===== src/rtl/core_pkg.sv =====
// Shared types and constants for the core pipeline blocks.
package core_pkg;

    localparam int NUM_ARCH_REGS = 16;
    localparam int WORD_W        = 16;
    localparam int ADDR_W        = 4;

    typedef logic [ADDR_W-1:0] reg_addr_t;
    typedef logic [WORD_W-1:0] word_t;

    localparam reg_addr_t REG_ZERO = 4'd0;

    // Operand-fetch stage occupancy.
    typedef enum logic [1:0] {
        OPF_EMPTY = 2'd0,
        OPF_WAIT  = 2'd1,
        OPF_READY = 2'd2
    } opf_state_e;

endpackage


===== src/rtl/core_scoreboard.sv =====
// Per-register pending-write counters: incremented at issue, decremented by
// every writeback port that targets the register. Underflow clamps at zero
// and raises a sticky error flag. Register 0 is never tracked.
module core_scoreboard
    import core_pkg::*;
#(
    parameter int W_PORTS = 2,
    parameter int PEND_W  = 2
) (
    input  logic                                   clk_i,
    input  logic                                   rst_i,
    input  logic                                   inc_en_i,
    input  reg_addr_t                              inc_addr_i,
    input  logic [W_PORTS-1:0]                     dec_en_i,
    input  logic [ADDR_W*W_PORTS-1:0]              dec_addr_i,
    output logic [NUM_ARCH_REGS-1:0][PEND_W-1:0]   pend_o,
    output logic [NUM_ARCH_REGS-1:0]               sat_o,
    output logic                                   err_o
);

    // Wide enough to hold pend + 1 and the full decrement count without wrap.
    localparam int SUM_W = PEND_W + $clog2(W_PORTS + 1) + 1;
    localparam logic [PEND_W-1:0] PEND_MAX = {PEND_W{1'b1}};

    logic [NUM_ARCH_REGS-1:0][PEND_W-1:0] r_pend;
    logic [NUM_ARCH_REGS-1:0][PEND_W-1:0] w_pend_nxt;
    logic [NUM_ARCH_REGS-1:0]             w_under;
    logic [SUM_W-1:0]                     w_up;
    logic [SUM_W-1:0]                     w_down;
    logic                                 r_err;

    // Net next count per register: (pend + issue) - matching writebacks, clamped.
    always_comb begin
        w_pend_nxt = r_pend;
        w_under    = {NUM_ARCH_REGS{1'b0}};
        w_up       = {SUM_W{1'b0}};
        w_down     = {SUM_W{1'b0}};
        for (int i = 0; i < NUM_ARCH_REGS; i++) begin
            w_up = SUM_W'(r_pend[i]);
            if (inc_en_i && (inc_addr_i == reg_addr_t'(i)) && (reg_addr_t'(i) != REG_ZERO)) begin
                w_up = w_up + SUM_W'(1);
            end else begin
                w_up = w_up;
            end
            w_down = {SUM_W{1'b0}};
            for (int j = 0; j < W_PORTS; j++) begin
                if (dec_en_i[j] && (dec_addr_i[ADDR_W*j +: ADDR_W] == reg_addr_t'(i)) &&
                    (reg_addr_t'(i) != REG_ZERO)) begin
                    w_down = w_down + SUM_W'(1);
                end else begin
                    w_down = w_down;
                end
            end
            if (w_down > w_up) begin
                w_pend_nxt[i] = {PEND_W{1'b0}};
                w_under[i]    = 1'b1;
            end else if ((w_up - w_down) > SUM_W'(PEND_MAX)) begin
                w_pend_nxt[i] = PEND_MAX;
            end else begin
                w_pend_nxt[i] = PEND_W'(w_up - w_down);
            end
        end
    end

    // Counter and sticky underflow flag state.
    always_ff @(posedge clk_i) begin
        if (rst_i) begin
            r_pend <= {(NUM_ARCH_REGS*PEND_W){1'b0}};
            r_err  <= 1'b0;
        end else begin
            r_pend <= w_pend_nxt;
            r_err  <= r_err | (|w_under);
        end
    end

    // Saturation view used to hold back issue of another writer.
    always_comb begin
        for (int i = 0; i < NUM_ARCH_REGS; i++) begin
            sat_o[i] = (r_pend[i] == PEND_MAX);
        end
    end

    assign pend_o = r_pend;
    assign err_o  = r_err;

endmodule


===== src/rtl/core_opnd_fetch.sv =====
// Operand-fetch stage: holds one decoded instruction, reads the register
// file, waits on pending writes, forwards same-cycle writeback data and
// hands the resolved operands downstream.
module core_opnd_fetch
    import core_pkg::*;
#(
    parameter int W_PORTS = 2,
    parameter int PEND_W  = 2
) (
    input  logic                        clk_i,
    input  logic                        rst_i,
    input  logic                        in_valid_i,
    output logic                        in_ready_o,
    input  logic [15:0]                 in_op_i,
    input  logic [3:0]                  in_rs_i,
    input  logic [3:0]                  in_rt_i,
    input  logic                        in_use_rs_i,
    input  logic                        in_use_rt_i,
    input  logic [3:0]                  in_rd_i,
    input  logic                        in_rd_we_i,
    output logic [3:0]                  arf_ra_addr_o,
    output logic [3:0]                  arf_rb_addr_o,
    input  logic [15:0]                 arf_ra_data_i,
    input  logic [15:0]                 arf_rb_data_i,
    input  logic [W_PORTS-1:0]          wb_en_i,
    input  logic [4*W_PORTS-1:0]        wb_addr_i,
    input  logic [16*W_PORTS-1:0]       wb_data_i,
    output logic                        out_valid_o,
    input  logic                        out_ready_i,
    output logic [15:0]                 out_op_o,
    output logic [15:0]                 out_a_o,
    output logic [15:0]                 out_b_o,
    output logic [3:0]                  out_rd_o,
    output logic                        out_rd_we_o,
    input  logic                        flush_i,
    output logic                        sb_err_o
);

    opf_state_e r_state;
    word_t      r_op;
    reg_addr_t  r_rs;
    reg_addr_t  r_rt;
    reg_addr_t  r_rd;
    logic       r_rd_we;
    logic       r_a_cap;
    logic       r_b_cap;
    word_t      r_a;
    word_t      r_b;

    logic [NUM_ARCH_REGS-1:0][PEND_W-1:0] w_pend;
    logic [NUM_ARCH_REGS-1:0]             w_sat;
    logic                                 w_err;
    logic                                 w_out_valid;
    logic                                 w_fire;
    logic                                 w_in_ready;
    logic                                 w_accept;
    logic [WORD_W:0]                      w_res_a;
    logic [WORD_W:0]                      w_res_b;
    logic                                 w_a_take;
    logic                                 w_b_take;

    // {resolved, value}: ARF when nothing is in flight; bypass only when the
    // single outstanding write retires this cycle (highest port wins).
    function automatic logic [WORD_W:0] resolve_opnd(
        input reg_addr_t                    addr,
        input logic [PEND_W-1:0]            pend,
        input word_t                        arf_data,
        input logic [W_PORTS-1:0]           en,
        input logic [ADDR_W*W_PORTS-1:0]    wa,
        input logic [WORD_W*W_PORTS-1:0]    wd
    );
        logic [WORD_W:0] res;
        res = {1'b0, {WORD_W{1'b0}}};
        if (pend == {PEND_W{1'b0}}) begin
            res = {1'b1, arf_data};
        end else if (pend == PEND_W'(1)) begin
            for (int j = 0; j < W_PORTS; j++) begin
                if (en[j] && (wa[ADDR_W*j +: ADDR_W] == addr)) begin
                    res = {1'b1, wd[WORD_W*j +: WORD_W]};
                end else begin
                    res = res;
                end
            end
        end else begin
            res = {1'b0, {WORD_W{1'b0}}};
        end
        return res;
    endfunction

    // Handshake and operand resolution for the held instruction.
    always_comb begin
        w_out_valid = (r_state == OPF_READY) &&
                      (!r_rd_we || (r_rd == REG_ZERO) || !w_sat[r_rd]);
        w_fire      = w_out_valid && out_ready_i;
        w_in_ready  = (r_state == OPF_EMPTY) || ((r_state == OPF_READY) && w_fire);
        w_accept    = in_valid_i && w_in_ready;
        w_res_a     = resolve_opnd(r_rs, w_pend[r_rs], arf_ra_data_i, wb_en_i, wb_addr_i, wb_data_i);
        w_res_b     = resolve_opnd(r_rt, w_pend[r_rt], arf_rb_data_i, wb_en_i, wb_addr_i, wb_data_i);
        w_a_take    = !r_a_cap && w_res_a[WORD_W];
        w_b_take    = !r_b_cap && w_res_b[WORD_W];
    end

    core_scoreboard #(
        .W_PORTS (W_PORTS),
        .PEND_W  (PEND_W)
    ) u_sb (
        .clk_i      (clk_i),
        .rst_i      (rst_i),
        .inc_en_i   (w_fire && r_rd_we && (r_rd != REG_ZERO)),
        .inc_addr_i (r_rd),
        .dec_en_i   (wb_en_i),
        .dec_addr_i (wb_addr_i),
        .pend_o     (w_pend),
        .sat_o      (w_sat),
        .err_o      (w_err)
    );

    // Stage FSM: flush beats accept, accept beats plain fire, WAIT captures.
    always_ff @(posedge clk_i) begin
        if (rst_i) begin
            r_state <= OPF_EMPTY;
            r_op    <= 16'h0000;
            r_rs    <= 4'd0;
            r_rt    <= 4'd0;
            r_rd    <= 4'd0;
            r_rd_we <= 1'b0;
            r_a_cap <= 1'b0;
            r_b_cap <= 1'b0;
            r_a     <= 16'h0000;
            r_b     <= 16'h0000;
        end else if (flush_i) begin
            r_state <= OPF_EMPTY;
            r_a_cap <= 1'b0;
            r_b_cap <= 1'b0;
        end else if (w_accept) begin
            r_state <= OPF_WAIT;
            r_op    <= in_op_i;
            r_rs    <= in_rs_i;
            r_rt    <= in_rt_i;
            r_rd    <= in_rd_i;
            r_rd_we <= in_rd_we_i;
            r_a_cap <= !in_use_rs_i || (in_rs_i == REG_ZERO);
            r_b_cap <= !in_use_rt_i || (in_rt_i == REG_ZERO);
            r_a     <= 16'h0000;
            r_b     <= 16'h0000;
        end else if (w_fire) begin
            r_state <= OPF_EMPTY;
        end else if (r_state == OPF_WAIT) begin
            if (w_a_take) begin
                r_a     <= w_res_a[WORD_W-1:0];
                r_a_cap <= 1'b1;
            end
            if (w_b_take) begin
                r_b     <= w_res_b[WORD_W-1:0];
                r_b_cap <= 1'b1;
            end
            if ((r_a_cap || w_a_take) && (r_b_cap || w_b_take)) begin
                r_state <= OPF_READY;
            end
        end
    end

    assign in_ready_o    = w_in_ready;
    assign out_valid_o   = w_out_valid;
    assign out_op_o      = r_op;
    assign out_a_o       = r_a;
    assign out_b_o       = r_b;
    assign out_rd_o      = r_rd;
    assign out_rd_we_o   = r_rd_we;
    assign arf_ra_addr_o = r_rs;
    assign arf_rb_addr_o = r_rt;
    assign sb_err_o      = w_err;

endmodule


===== config.mk =====
export PLATFORM = ihp-sg13g2
export DESIGN_NAME = core_opnd_fetch
export DESIGN_NICKNAME = d
export VERILOG_FILES = /design/src/rtl/core_pkg.sv /design/src/rtl/core_scoreboard.sv /design/src/rtl/core_opnd_fetch.sv
export SDC_FILE = /design/constraint.sdc
export NUM_CORES = 1
export LEC_CHECK = 0
export BUFFER_PORTS_ARGS = -buffer_cell sg13g2_buf_4
export CAP_MARGIN = 10
export CORE_MARGIN = 17
export CORE_UTILIZATION = 45
export CTS_CLUSTER_DIAMETER = 50
export DETAILED_ROUTE_END_ITERATION = 8
export PLACE_DENSITY = 0.7
export RECOVER_POWER = 100
export SLEW_MARGIN = 10
export SYNTH_ARGS = -nofsm -noshare
export SYNTH_HDL_FRONTEND = slang
export SYNTH_SLANG_ARGS = --single-unit

===== constraint.sdc =====
create_clock -name clk_i -period 1.8 [get_ports clk_i]
set_clock_uncertainty 0.15 [all_clocks]
set_input_delay 0.27 -clock clk_i [delete_from_list [all_inputs] [get_ports clk_i]]
set_output_delay 0.27 -clock clk_i [all_outputs]
set_load 0.01 [all_outputs]

Word level (Yosys, flattened, before mapping)
Cells that the tools add are included.

$add $sub $neg: 45. Bitwise logic cells: 2. Equality and inequality tests: 70. Reductions and logical operators: 108. Mux-type cells: 109. Order comparisons: 34.

Operator list (number): 5-bit two-way mux (30); 17-bit two-way mux (8); 16-bit two-way mux (8); 4-bit equality test, second input constant (24); 5-bit by 2-bit greater-than comparator with 1-bit output, second input constant (15); 5-bit greater-than comparator (15); 5-bit subtractor (15); 1-bit logical AND (58); 4-bit by 3-bit equality test with 1-bit output, second input constant (12); 2-bit by 1-bit adder with 3-bit output, second input constant (15); 1-bit two-way mux (43); 2-bit equality test, second input constant (17); 2-bit two-way mux (17); 2-bit OR reduction (16); 1-bit by 1-bit adder with 2-bit output, second input constant (14); 4-bit by 2-bit equality test with 1-bit output, second input constant (6); 2-bit binary-select mux with 4-bit select (2); 4-bit equality test (4); 4-bit by 5-bit less-than comparator with 1-bit output, second input constant (3); 15-bit OR reduction (1); 4-bit by 1-bit equality test with 1-bit output, second input constant (3); 4-bit zero test (3); 4-bit AND reduction (2); 1-bit logical OR (7); 15 further kinds (30).

Register bits after elaboration: 97. Output and inout bits: 64.

Depth between registers and ports, before layout
Gate-level depths: netlist of the first run.

Depth after elaboration: 15. Depth in mapped cells: 14.

Cells and area by module
A second synthesis of the first run with hierarchy kept.

Cell total of the unflattened synthesis: 1044. Area, all modules: 14932.8 µm².

Modules (own cells, without submodules): core_opnd_fetch (area an instance 8833.6 µm², cells an instance 543, sequential area each 3184.3 µm², instances 1); core_scoreboard (area an instance 6099.1 µm², cells an instance 501, sequential area each 1518.7 µm², instances 1).

Worst setup path after synthesis of the first run
OpenSTA, ideal clock, no wires.

Kind: register -> register. Start: register r_rs[1] (netlist: arf_ra_addr_o[1]). End: register r_a[9] (netlist: out_a_o[9]). Buffers on the path: 4. Arrival time: 1533 ps. Library setup time: 127 ps. Stages on the path, launching flop included: 13. Path slack: -10 ps. Data required time: 1523 ps. Cell sequence: dfrbpq_1 buf_4 mux4_1 inv_1 mux4_1 buf_2 nor3_1 or4_1 buf_2 nor3_2 buf_8 nand2_2 o21ai_1.

Cells in the longest elaborated chain, start to end: 10. Elaborated cells on any way between the ends: 19. Classes of those cells: eq/ne: 3; mux: 10; reduce/logical: 6.

Ends and longest elaborated chain: start, declared (line core_opnd_fetch.sv:41) `reg_addr_t r_rs;`; start signal, assigned (line core_opnd_fetch.sv:138) `r_rs <= in_rs_i;`; branches (longest 5 deep; another with 17-bit two-way mux); 17-bit two-way mux (*) (line core_opnd_fetch.sv:74) `if (pend == {PEND_W{1'b0}}) begin`; 16-bit two-way mux (line core_opnd_fetch.sv:149) `if (w_a_take) begin`; 16-bit two-way mux (line core_opnd_fetch.sv:148) `end else if (r_state == OPF_WAIT) begin`; 16-bit two-way mux (line core_opnd_fetch.sv:146) `end else if (w_fire) begin`; 16-bit two-way mux (line core_opnd_fetch.sv:135) `end else if (w_accept) begin`; end signal, assigned (line core_opnd_fetch.sv:150) `r_a <= w_res_a[WORD_W-1:0];`; end, declared (line core_opnd_fetch.sv:47) `word_t r_a;`.

Mark *: on every way between the ends. The select of a mux whose other input is x is not followed. A chain may end at the register's enable or synchronous reset.

Worst setup path after layout of the first run
Start: register r_rs[1] (netlist: arf_ra_addr_o[1]). End: register r_a[8] (netlist: out_a_o[8]).

The elaborated chain is that of the path after synthesis.

==> impl_metrics.ini, run 1 <==
[outcome]
outcome = finished with violations
violations = fanout limit, setup timing

[critical_path]
ff2ff_path_depth = 10
cp_data_required_time_ps = 1820
critPathBufInv = 3
cp_top_family = simple AND/OR/NAND/NOR gates
path_cells = mux4_1, inv_1, mux4_1, nor3_2, or4_1, nor3_2, buf_8, buf_16, nand2_1, o21ai_1
cp-start-kind = flop
r2r_end = out_a_o[8]
max_stage_delay_ps = 280
crit_slowest_cell = dfrbpq_1
regToRegSetupSlack_ps = -50
crit_type = reg2reg
cp-end-kind = flop
reg2reg_from = arf_ra_addr_o[1]
worst_ep_arrival_time_ps = 1870
critPathMaxFanout = 7

[job]
drv_cap = 0

[placement]
routabilityCongestion = 0.605
hpwl_mm = 32.0
io_buffers = 173

[sta]
finalSetupViolCount = 15
tightest_slew_ps = 249
rsz0062_at_grt = true
slew_headroom_pct = 90.1
slew_viol_final = 0
fmax_mhz = 541
min_period_over_period_pct = 103
period_needed_ps = 1850
drv_fanout = 1
hold_violations = 0
setup_ws_ps = -48.1

[detailed_routing]
route.detailed.drc = 0
wl_per_cell_um = 26.6
drtIter0Drc = 552
wirelength_mm = 39.1
via_count = 8436
via_per_inst = 5.74
wl_metal2_mm = 19.5
dr.pass1.iters = 4
ant_nets = 0
wl_metal3_mm = 17.6
wl_metal4_mm = 1.88

[clock_network]
clk_latency_ps = 300
root_buffer = buf_8
clk_pin_slew_ps = 30
htreeDepth = 4
clockBufferDepth = 2
cts_tree = built
cts.sinks = 96
cts_buffers = 17

[yosys]
ys_ff_latch = 96
synth_area_leaders = dfrbpq_1, nand2_1, o21ai_1
ys_types = 36
ys_warn_count = 1
synth-main-ff-cell = dfrbpq_1
seq_area_frac_synth_pct = 34.1
synth.top_cell.area_share_pct = 34.1
syn_inst = 989
synth_area_um2 = 13800
synth_top_area_cell = dfrbpq_1
synth.avg_cell_area_um2 = 14.0

[layout]
final_cell_mix = buf_1, buf_4, nand2_1, tiehi, o21ai_1
drive_gt1_share_pct = 21.0
final_common_cell = buf_1
regArea_um2 = 4730
n_antenna_cell = 0
areaGrowthSynthToFinish_pct = 41.0
fin_util_pct = 65.5
nets = 1567
nFillCells = 1541
multiInputGateArea_um2 = 7690

[floorplanning]
fp.dieH_um = 209
num_rows = 45
tap_cells = 0
die_area_um2 = 43800
coreArea_um2 = 29700
start_util_pct = 46.5
ios = 174
die_w_um = 209

[worst_hold_path]
hold_end = arf_rb_addr_o[2]
hp-start = in_rt_i[2]
hold_class = in2reg
worstHoldPathCells = 3

[pwr]
swShare_pct = 18.8
p_per_area_nw_per_um2 = 305
p_int_mw = 4.83
power_mw = 5.94
p_leak_nw = 773
pwr-share-seq_pct = 50.6
switchingPower_mw = 1.12
pwr-share-clk_pct = 35.6
pwr-share-comb_pct = 13.8
worst_ir_drop_vdd_uv = 10600

[grt]
track_usage_pct = 11.5
antenna_found_initial = 0
overflow = 0
grt_max_degree = 17
grt_pass1_wl_mm = 57.8
grt_pass1_vias = 8271
[cell type report]
class	instances	area share [%]
clock buffers	32	4.41
inverters	67	1.89
multi-input cells	720	39.5
flip-flops and latches	96	24.3
tie cells	96	3.58
repair buffers	459	26.3
[what timing repair did]
item | 4_1_cts | 5_1_grt
endpoints found under the setup margin | 50 | 63
gates resized for setup | 30 | 60
hold buffers | 27 | 1
pin swaps | 6 | 16
setup buffers | 3 | 20
hold endpoints to repair | 27 | 1
[logic make-up after synthesis]
family          Yosys count  share of synthesized area, %
simple gates            433                          27.8
compound gates          210                          15.2
buf+inv                 172                          11.3
flops                    96                          34.1
xor+xnor                 46                          4.84
mux                      31                          6.68
other cells               1                        0.0526
[worst max-delay path by stage]
stage                           startpoint           end  cells past startpoint
after floorplan                out_rd_o[0]   out_rd_we_o                     13
after global placement         out_rd_o[0]  out_op_o[13]                     11
after detailed placement       out_rd_o[0]  out_op_o[13]                     11
after CTS                      out_rd_o[0]    in_ready_o                      8
after global routing      arf_ra_addr_o[1]    out_a_o[8]                     11
final                     arf_ra_addr_o[1]    out_a_o[8]                     10
[power by group through the flow]
stage          registers, mW  logic (mW)  clock network (mW)
2_1_floorplan           3.02       0.402                   0
3_3_place_gp            3.03       0.720                   0
3_5_place_dp            3.03       0.730                   0
4_1_cts                 3.01       0.776                2.15
5_1_grt                 3.01       0.880                2.24
6_report                3.01       0.820                2.12
[cell usage after synthesis, drive strengths merged (18+ instances only)]
library cell / n
xnor2: 21
o21ai: 87
nand3: 19
nor4: 24
nand2: 168
a21oi: 63
xor2: 25
nor3: 43
inv: 67
mux4: 18
buf: 105
dfrbpq: 96
and2: 20
nand2b: 19
a22oi: 48
nor2: 73
[flip-flops by register name (all words and copies together) (netlist names)]
signal,flops
arf_ra_addr_o,4
out_rd_we_o,1
r_state,2
r_a_cap,1
r_b_cap,1
u_sb.err_o,1
out_a_o,16
out_rd_o,4
out_op_o,16
u_sb.pend_o,30
out_b_o,16
arf_rb_addr_o,4
[per-stage QoR]
| stage | cell area (um^2) | std cells | setup slack [ps] | hold slack, ps | setup TNS (ps) |
|---|---|---|---|---|---|
| after floorplan | 14500 | 1084 | 3.13 | 151 | 0 |
| after global placement | 17900 | 1389 | -22.4 | 138 | -118 |
| after detailed placement | 17900 | 1389 | -65.0 | 144 | -1310 |
| after CTS | 19300 | 1451 | -18.7 | 1.36 | -23.7 |
| after global routing | 19500 | 1470 | -125 | 3.64 | -4150 |
| final | 19500 | 1470 | -48.1 | 23.0 | -409 |
[per-layer routing]
metal   share of wire, %  vias up  global-route usage (%)
Metal1                 -     4313                       -
Metal2                50     3873                    28.0
Metal3                45      248                    18.6
Metal4               4.8        2                   0.452
Metal5              0.13        -                       0
[worst reg2reg max path: stages (launching register included)]
cell and delay, ps:
dfrbpq_1 280, mux4_1 280, inv_1 40, mux4_1 210
nor3_2 70, or4_1 240, nor3_2 150, buf_8 130
buf_16 80, nand2_1 50, o21ai_1 50
No activity file was read; power rests on OpenSTA's default activity.
==> run 2: changes to the inputs <==
- REMOVE_ABC_BUFFERS: not set -> 1
==> impl_metrics.ini, run 2 (synthesis gave the netlist of run 1 again) <==
[floorplanning]
fp.dieH_um = 209
num_rows = 45
die_area_um2 = 43800
start_util_pct = 46.5
tap_cells = 0
ios = 174
coreArea_um2 = 29700
die_w_um = 209

[sta]
fmax_mhz = 514
slew_viol_final = 0
slew_headroom_pct = 90.0
period_needed_ps = 1940
tns_ps = -6110
setup_ws_ps = -145
hold_slack_ps = 63.5
rsz0062_at_grt = true
hold_violations = 0
tightest_slew_ps = 252
drv_fanout = 1
min_period_over_period_pct = 108
finalSetupViolCount = 67

[detailed_routing]
via_count = 8438
route.detailed.drc = 0
wl_per_cell_um = 26.5
wl_metal3_mm = 17.0
ant_nets = 0
wl_metal4_mm = 1.75
dr.pass1.iters = 4
wirelength_mm = 38.8
via_per_inst = 5.77
drtIter0Drc = 502
top_layer = Metal5
wl_metal2_mm = 20.0

[pwr]
worst_ir_drop_vdd_uv = 10600
p_leak_nw = 765
power_mw = 5.90
p_per_area_nw_per_um2 = 297

[clock_network]
cts_buffers = 17
clockBufferDepth = 2
cts_tree = built
clk_pin_slew_ps = 30
htreeDepth = 4
clk_latency_ps = 300
cts.sinks = 96
root_buffer = buf_8

[layout]
largest_reg_flops = 30
final_cell_mix = buf_1, buf_4, tiehi, dfrbpq_1, nand2_1
areaGrowthSynthToFinish_pct = 43.9
design_area_um2 = 19900
nFillCells = 1486
fin_util_pct = 66.9
nets = 1575
drive_gt1_share_pct = 24.1
final_common_cell = buf_1
layout.cells.non_filler = 1463
n_antenna_cell = 0

[critical_path]
cp_data_required_time_ps = 1820
critPathMaxFanout = 6
r2r_end = out_b_o[6]
critPathBufInv = 4
reg2reg_from = out_rd_o[0]
path_cells = buf_8, mux4_1, nand3b_1, nand4_1, buf_4, a22oi_1, buf_4, a21oi_2, or2_2, buf_8, o21ai_1
crit_type = reg2reg
cp-end-kind = flop
cp-start-kind = flop
regToRegSetupSlack_ps = -140
ff2ff_path_depth = 11
worst_ep_arrival_time_ps = 1960
max_stage_delay_ps = 260
cp_top_family = buffers and inverters
crit_slowest_cell = dfrbpq_2

[job]
drv_cap = 0

[placement]
place_area_um2 = 18100
io_buffers = 173
place_ws_ps = -215
hpwl_mm = 30.9
dp.cells = 1397
routabilityCongestion = 0.597

[grt]
grt_max_degree = 17
grt_pass1_wl_mm = 58.0
overflow = 0
track_usage_pct = 11.5
antenna_found_initial = 0
grt_pass1_vias = 8337

[worst_hold_path]
hold_end = out_b_o[10]
hold_class = in2reg
hp-start = arf_rb_data_i[10]
worstHoldPathCells = 5

[outcome]
outcome = finished with violations
violations = fanout limit, setup timing
[run 2: changes by cell type in the layout (fill, tap and decap cells not counted), moves of 4 or more]
cell	change
buf_8	+11
nand2_2	+26
dlygate4sd2_1	+5
a21oi_1	-14
dfrbpq_2	-13
buf_4	+4
buf_1	-30
nand2_1	-26
a21oi_2	+14
dfrbpq_1	+13
[run 2: area by class of cell]
class / count / area, um^2 / area share, %
tie cells: 96 / 697 / 3.51
flip-flops and latches: 96 / 4710 / 23.7
multi-input cells: 720 / 7870 / 39.6
clock buffers: 17 / 749 / 3.77
inverters: 67 / 367 / 1.84
repair buffers: 467 / 5480 / 27.6
[run 2: worst max-delay path by stage]
stage,cells after the start,slack (ps),from,to
after floorplan,8,-780,arf_ra_addr_o[2],out_a_o[3]
after global placement,11,-170,out_rd_o[0],out_op_o[5]
after detailed placement,13,-210,out_rd_o[0],out_op_o[14]
after CTS,8,-90,out_rd_o[0],in_ready_o
after global routing,13,-200,u_sb.pend_o[20],out_op_o[3]
final,11,-140,out_rd_o[0],out_b_o[6]
[run 2: worst register-to-register path, stage by stage (launching register included)]
cell	delay (ps)
dfrbpq_2	260
buf_8	110
mux4_1	230
nand3b_1	60
nand4_1	180
buf_4	140
a22oi_1	90
buf_4	140
a21oi_2	50
or2_2	200
buf_8	110
o21ai_1	100
[run 2: metal layers]
| metal | track usage, % | up-vias |
|---|---|---|
| Metal1 | - | 4306 |
| Metal2 | 29.1 | 3843 |
| Metal3 | 17.8 | 287 |
| Metal4 | 0.241 | 2 |
| Metal5 | 0 | - |
[run 2: repair_timing]
| action | in CTS | in global routing |
|---|---|---|
| endpoints found under the setup margin | 63 | 70 |
| pin swaps | 44 | 29 |
| setup buffers | 10 | 10 |
| hold endpoints to repair | 29 | 1 |
| resized for setup | 85 | 43 |
| hold buffers | 29 | 1 |
[run 2: where the power goes]
part           internal, mW  switching (mW)
logic                 0.484           0.405
clock network          1.33           0.672
registers              2.97          0.0400
